--- src/rtl/xadc_drp_sequencer_pkg.sv ---
// Shared definitions for the XADC DRP sequencer and the AXI register file that exposes net_out.
// Holds the FSM encoding, DRP widths and the net_out field layout.
package xadc_drp_sequencer_pkg;

    localparam int DRP_ADDR_W  = 7;
    localparam int DRP_DATA_W  = 16;
    localparam int SAMPLE_W    = 12;
    localparam int CH_IDX_W    = 4;
    localparam int CNT_W       = 16;

    localparam int NET_W           = 32;
    localparam int NET_SPIKE_LSB   = 0;
    localparam int NET_SPIKE_W     = 4;
    localparam int NET_TIMEOUT_BIT = 7;
    localparam int NET_COUNT_LSB   = 16;
    localparam int NET_COUNT_W     = 16;
    localparam int SPIKE_IDX_W     = $clog2(NET_SPIKE_W);

    typedef enum logic [2:0] {
        ST_IDLE,
        ST_REQ,
        ST_WAIT_RDY,
        ST_STORE,
        ST_GAP
    } seq_state_e;

    function automatic logic [NET_W-1:0] pack_net_out(
        input logic [NET_SPIKE_W-1:0] spike_vec,
        input logic                   timeout_err,
        input logic [NET_COUNT_W-1:0] sweep_count
    );
        logic [NET_W-1:0] word;
        word = '0;
        word[NET_SPIKE_LSB +: NET_SPIKE_W] = spike_vec;
        word[NET_TIMEOUT_BIT]              = timeout_err;
        word[NET_COUNT_LSB +: NET_COUNT_W] = sweep_count;
        return word;
    endfunction

endpackage

--- src/rtl/drp_timeout_counter.sv ---
// Loadable down-counter with a sticky-at-zero expired flag.
// Shared between the drdy timeout and the inter-sweep gap count.
module drp_timeout_counter
    import xadc_drp_sequencer_pkg::*;
#(
    parameter int W = CNT_W
) (
    input  logic         S_AXI_ACLK,
    input  logic         rst,
    input  logic         load,
    input  logic         dec,
    input  logic [W-1:0] load_value,
    output logic         expired
);

    logic [W-1:0] count;

    // NOTE: sequential state uses non-blocking assignments so every flop samples pre-edge values.
    always_ff @(posedge S_AXI_ACLK) begin
        if (rst) begin
            count <= '0;
        end else if (load) begin
            count <= load_value;
        end else if (dec && (count != '0)) begin
            count <= count - W'(1);
        end
    end

    assign expired = (count == '0);

endmodule

--- src/rtl/xadc_drp_sequencer.sv ---
// Sweeps N_CH XADC auxiliary channels over DRP, captures 12-bit samples, flags threshold
// spikes and read timeouts, and publishes status as the net_out word.
module xadc_drp_sequencer
    import xadc_drp_sequencer_pkg::*;
#(
    parameter int                    N_CH      = 4,
    parameter logic [DRP_ADDR_W-1:0] BASE_ADDR = 7'h10,
    parameter int                    TIMEOUT   = 255
) (
    input  logic                  S_AXI_ACLK,
    input  logic                  rst,
    input  logic                  enable,
    input  logic [CNT_W-1:0]      period,
    input  logic [SAMPLE_W-1:0]   threshold,
    input  logic                  err_clr,
    output logic [DRP_ADDR_W-1:0] daddr,
    output logic                  den,
    output logic                  dwe,
    output logic [DRP_DATA_W-1:0] di,
    input  logic [DRP_DATA_W-1:0] do_data,
    input  logic                  drdy,
    output logic [SAMPLE_W-1:0]   sample,
    output logic [CH_IDX_W-1:0]   sample_ch,
    output logic                  sample_valid,
    output logic [NET_W-1:0]      net_out,
    output logic                  sweep_done
);

    localparam logic [CH_IDX_W-1:0] LAST_IDX     = CH_IDX_W'(N_CH - 1);
    localparam logic [CNT_W-1:0]    TIMEOUT_LOAD = CNT_W'(TIMEOUT - 1);

    seq_state_e             state, next_state;
    logic [CH_IDX_W-1:0]    idx;
    logic                   rd_ok;
    logic [NET_SPIKE_W-1:0] spike_vec;
    logic [NET_COUNT_W-1:0] sweep_count;
    logic                   timeout_err;
    logic                   cnt_load, cnt_dec, cnt_expired;
    logic [CNT_W-1:0]       cnt_value;
    logic                   last_ch, rd_done, rd_timeout;
    logic                   unused_drp_lsbs;

    drp_timeout_counter #(.W(CNT_W)) u_counter (
        .S_AXI_ACLK (S_AXI_ACLK),
        .rst        (rst),
        .load       (cnt_load),
        .dec        (cnt_dec),
        .load_value (cnt_value),
        .expired    (cnt_expired)
    );

    assign last_ch    = (idx == LAST_IDX);
    assign rd_done    = (state == ST_WAIT_RDY) && drdy;
    assign rd_timeout = (state == ST_WAIT_RDY) && !drdy && cnt_expired;

    // NOTE: every signal driven here gets a default first so no path can infer a latch.
    always_comb begin
        next_state   = state;
        den          = 1'b0;
        sample_valid = 1'b0;
        sweep_done   = 1'b0;
        cnt_load     = 1'b0;
        cnt_dec      = 1'b0;
        cnt_value    = TIMEOUT_LOAD;
        case (state)
            ST_IDLE: begin
                if (enable) next_state = ST_REQ;
            end
            ST_REQ: begin
                den        = 1'b1;
                cnt_load   = 1'b1;
                next_state = ST_WAIT_RDY;
            end
            ST_WAIT_RDY: begin
                cnt_dec = 1'b1;
                if (rd_done || rd_timeout) next_state = ST_STORE;
            end
            ST_STORE: begin
                sample_valid = rd_ok;
                sweep_done   = last_ch;
                if (!enable) begin
                    next_state = ST_IDLE;
                end else if (last_ch && (period != '0)) begin
                    // GAP counts down to zero, so it lasts exactly period cycles.
                    next_state = ST_GAP;
                    cnt_load   = 1'b1;
                    cnt_value  = period - CNT_W'(1);
                end else begin
                    next_state = ST_REQ;
                end
            end
            ST_GAP: begin
                cnt_dec = 1'b1;
                if (!enable)          next_state = ST_IDLE;
                else if (cnt_expired) next_state = ST_REQ;
            end
            default: next_state = ST_IDLE;
        endcase
    end

    always_ff @(posedge S_AXI_ACLK) begin
        if (rst) begin
            state       <= ST_IDLE;
            idx         <= '0;
            rd_ok       <= 1'b0;
            sample      <= '0;
            sample_ch   <= '0;
            spike_vec   <= '0;
            sweep_count <= '0;
            timeout_err <= 1'b0;
        end else begin
            state <= next_state;
            if (state == ST_WAIT_RDY) rd_ok <= drdy;
            if (rd_done) begin
                sample    <= do_data[DRP_DATA_W-1 -: SAMPLE_W];
                sample_ch <= idx;
            end
            if (state == ST_IDLE) begin
                idx <= '0;
            end else if (state == ST_STORE) begin
                idx <= last_ch ? '0 : idx + CH_IDX_W'(1);
                if (last_ch) sweep_count <= sweep_count + NET_COUNT_W'(1);
                if (rd_ok && (idx < CH_IDX_W'(NET_SPIKE_W)))
                    spike_vec[idx[SPIKE_IDX_W-1:0]] <= (sample >= threshold);
            end
            // A timeout landing with err_clr keeps the error visible.
            if (rd_timeout)   timeout_err <= 1'b1;
            else if (err_clr) timeout_err <= 1'b0;
        end
    end

    assign daddr           = BASE_ADDR + DRP_ADDR_W'(idx);
    assign dwe             = 1'b0;
    assign di              = '0;
    assign net_out         = pack_net_out(spike_vec, timeout_err, sweep_count);
    assign unused_drp_lsbs = ^do_data[DRP_DATA_W-SAMPLE_W-1:0];

endmodule

--- config.mk ---
export PLATFORM = asap7
export DESIGN_NAME = xadc_drp_sequencer
export DESIGN_NICKNAME = d
export VERILOG_FILES = /design/src/rtl/xadc_drp_sequencer_pkg.sv /design/src/rtl/drp_timeout_counter.sv /design/src/rtl/xadc_drp_sequencer.sv
export SDC_FILE = /design/constraint.sdc
export NUM_CORES = 1
export LEC_CHECK = 0
export CAP_MARGIN = 20
export CORE_MARGIN = 0.5
export CORE_UTILIZATION = 57
export CORNER = BC
export CTS_CLUSTER_DIAMETER = 50
export CTS_CLUSTER_SIZE = 10
export DETAILED_ROUTE_END_ITERATION = 10
export DONT_BUFFER_PORTS = 1
export PLACE_DENSITY_LB_ADDON = 0.05
export SLEW_MARGIN = 20
export SYNTH_ARGS = -nofsm -noshare
export SYNTH_HDL_FRONTEND = slang
export SYNTH_SLANG_ARGS = --single-unit
--- constraint.sdc ---
# times in ps, capacitances in fF
create_clock -name S_AXI_ACLK -period 220 [get_ports S_AXI_ACLK]
set_input_delay 11 -clock S_AXI_ACLK [delete_from_list [all_inputs] [get_ports S_AXI_ACLK]]
set_output_delay 11 -clock S_AXI_ACLK [all_outputs]
set_load 5 [all_outputs]
==> results by group <==
Outcome
  – Status: finished, violations left
  – Failing checks: negative hold slack, negative setup slack

Setup path
  – Worst EP arrival: 262 ps
  – Worst path required time: 257 ps
  – CP delay by family, top: simple AND/OR/NAND/NOR gates
  – CP Class: reg -> reg
  – Startpoint types: flip-flop
  – CP max stage cell: DFFHQNx2
  – Critical Path Start: idx[1]$_SDFFE_PP0P_
  – Buf/Inv on CP: 1
  – Cells along the critical path: OR2x2 > OR5x1 > BUFx3 > OR5x1 > OR3x1 > OAI21x1 > AND3x1
  – Critical Path Max Stage Delay: 46 ps
  – FF-to-FF Start: idx[1]$_SDFFE_PP0P_
  – CP Capture Type: flip-flop
  – CP most frequent cell: OR5x1
  – Max FO, Critical Path: 5

Synthesis
  – Most common library cells after synthesis: 61 x DFFHQNx1, 60 x INVx1, 44 x BUFx2
  – Most used DFF post-synth: DFFHQNx1
  – Syn Inst Count: 447
  – Mapped Area: 54.6 sq um
  – Most frequent cell after synthesis: DFFHQNx1
  – Synthesis warning total: 1
  – Largest area contributor in the netlist: DFFHQNx1
  – Syn Area/Cell: 0.122 sq um
  – Synth cell types: 41
  – Synth top area cells: DFFHQNx1 33%, XNOR2x2 7.1%, OA211x2 6.4%, BUFx2 5.9%, INVx1 4.8%
  – #FFs+latches synth: 61
  – Share of flip-flops with an asynchronous set or reset: 0
  – Post-synth top area share: 0.326
  – Post-synthesis sequential area ratio: 0.326

Clocking
  – CTS buffer count: 9
  – Clk buf depth: 2
  – Worst skew pair latency: 46 ps
  – Clock transition at path regs: 28 ps
  – Clock sink count: 61
  – H-Tree Depth: 3
  – Root Driver: BUFx2
  – TritonCTS clock tree: done

Finish
  – Fraction of layout cells with a size suffix above 1: 0.449
  – Finished Layout Cells: 615
  – Layout Area Growth over Synthesis: 18.0%
  – Fill cells: 533
  – Nets: 587
  – Antenna cells: 0

Placement
  – Post-DP HPWL: 751 um
  – Gpl congestion: 0.509
  – Placed Cells: 537
  – Worst slack, placed: -9.69 ps
  – Port Buf Inserts: 0

Timing
  – Worst-Margin Slew: 72.6 ps
  – Min Hold Slack: -41.7 ps
  – Setup ws final: -5.61 ps
  – Setup Skew: 5.51 ps
  – Slew Limit Fails: 0
  – FMAX: 4430 MHz
  – Final Setup Violations: 14
  – Period Utilization, post-route: 1.03
  – Post-layout min period: 226 ps
  – Final hold vios: 6
  – Unrepaired setup endpoints after global routing: true
  – Max-slew headroom: 0.773

Pwr
  – Pwr dens: 31500 nW/um^2
  – Worst IR Drop VDD: 0.00909 V
  – Lkg Pwr: 44.6 nW
  – Final total power: 2.03 mW

GRT
  – GR Util All Layers: 0.108
  – Largest net degree at the start of global routing: 36
  – First-pass GRT wire length: 1.60 mm
  – Number of global-route vias before repair: 3796
  – GRT overflow: 0

Run
  – Max Cap Viol: 0

Die
  – Die span in y: 10.8 um
  – Die Footprint: 116 sq um
  – Std cell rows: 36
  – Die width: 10.8 um
  – Io pins: 124
  – Initial Util: 0.577
  – Core Region: 94.5 sq um

Route
  – DR pass1 iterations: 4
  – Post-route DRC: 0
  – WL final: 1.02 mm
  – WL/cell: 1.66 um
  – Total number of vias: 4105
  – Post-route ant nets: 0
  – First DRT Iteration DRCs: 74
  – Routed vias/inst: 6.67

Hold path
  – Worst hold-check path type: in -> reg
  – Hold Startpoint: rst
==> layer usage <==
layer / GRT usage / vias to the layer above / part of all wire / wire length, um
M1: - / 1662 / - / -
M7: 0 / - / 0 / 0
M2: 0.241 / 2133 / 0.37 / 374
M6: 0 / 0 / 0 / 0
M3: 0.221 / 239 / 0.48 / 491
M5: 0.0325 / 0 / 0.045 / 46
M4: 0.0304 / 71 / 0.11 / 108
==> power breakdown <==
part	leakage [nW]	switching, mW	internal, mW
Clock	1.67	0.158	0.220
Sequential	10.1	0.0416	0.537
Combinational	32.9	0.467	0.604
==> worst paths after layout <==
| path | endpoint | slack (ps) | cells after the start |
|---|---|---|---|
| hold reg to reg | sweep_count[12]$_SDFFE_PP0P_ | 40 | 1 |
| setup / recovery | sweep_count[7]$_SDFFE_PP0P_ | -6 | 7 |
| setup reg to reg | sweep_count[7]$_SDFFE_PP0P_ | -6 | 7 |
| hold / removal | u_counter.count[15]$_SDFFE_PP0P_ | -42 | 1 |
==> flip-flops by register name (all words and copies together) (netlist names) <==
register and cells:
idx 4, rd_ok 1, sample 12, sample_ch 4
spike_vec 4, state 3, sweep_count 16, timeout_err 1
u_counter.count 16
==> what timing repair did <==
item,CTS,global route
pin swaps,2,3
endpoints found under the hold margin,39,15
setup endpoints to repair,9,23
setup buffers,2,1
hold buffers,50,9
gates cloned,0,0
resized for setup,4,0
==> cell usage in the layout (no fill, tap or decap), types with 2 or more instances in the layout <==
master / n
OA211x2: 30
TIELOx1: 30
OR2x2: 23
OR3x1: 18
NAND2x1: 21
MAJx2: 4
OAI21x1: 13
BUFx6f: 3
BUFx2: 70
INVx1: 60
AND5x1: 4
AO21x1: 11
AO221x1: 7
BUFx3: 42
OR4x1: 4
AOI211x1: 2
AO32x1: 6
AOI21x1: 5
AND2x2: 15
AND4x1: 5
BUFx12: 3
OA21x2: 8
OR3x2: 2
NOR2x1: 11
AO22x1: 5
NAND2x2: 2
AND3x1: 22
OR5x1: 11
XNOR2x2: 24
XOR2x2: 5
DFFHQNx1: 60
==> through the flow <==
step | utilization | area (sq um) | TNS [ps]
global placement | 0.610 | 57.7 | -25.2
floorplan | - | 56.0 | -299
global route | 0.681 | 64.4 | -110
detailed placement | 0.610 | 57.7 | -39.7
CTS | 0.673 | 63.6 | -13.1
finish | 0.681 | 64.4 | -32.3
==> area by class of cell <==
type	count	area, sq um	share of cell area
Sequential cell	61	17.8	0.277
Clock inverter	1	0.0729	0.00113
Multi-Input combinational cell	269	29.8	0.464
Inverter	61	2.71	0.0421
Tap cell	72	2.10	0.0326
Clock buffer	15	1.94	0.0301
Timing Repair Buffer	105	8.53	0.133
Tie cell	31	1.36	0.0211
==> kinds of logic after synthesis <==
kind of cell	share of synthesized area
flops	0.326
buf+inv	0.129
compound gates	0.207
fa+ha+maj	0.00962
other cells	0.00160
xor+xnor	0.0852
simple gates	0.242
Power figures use the tool's default switching activity.
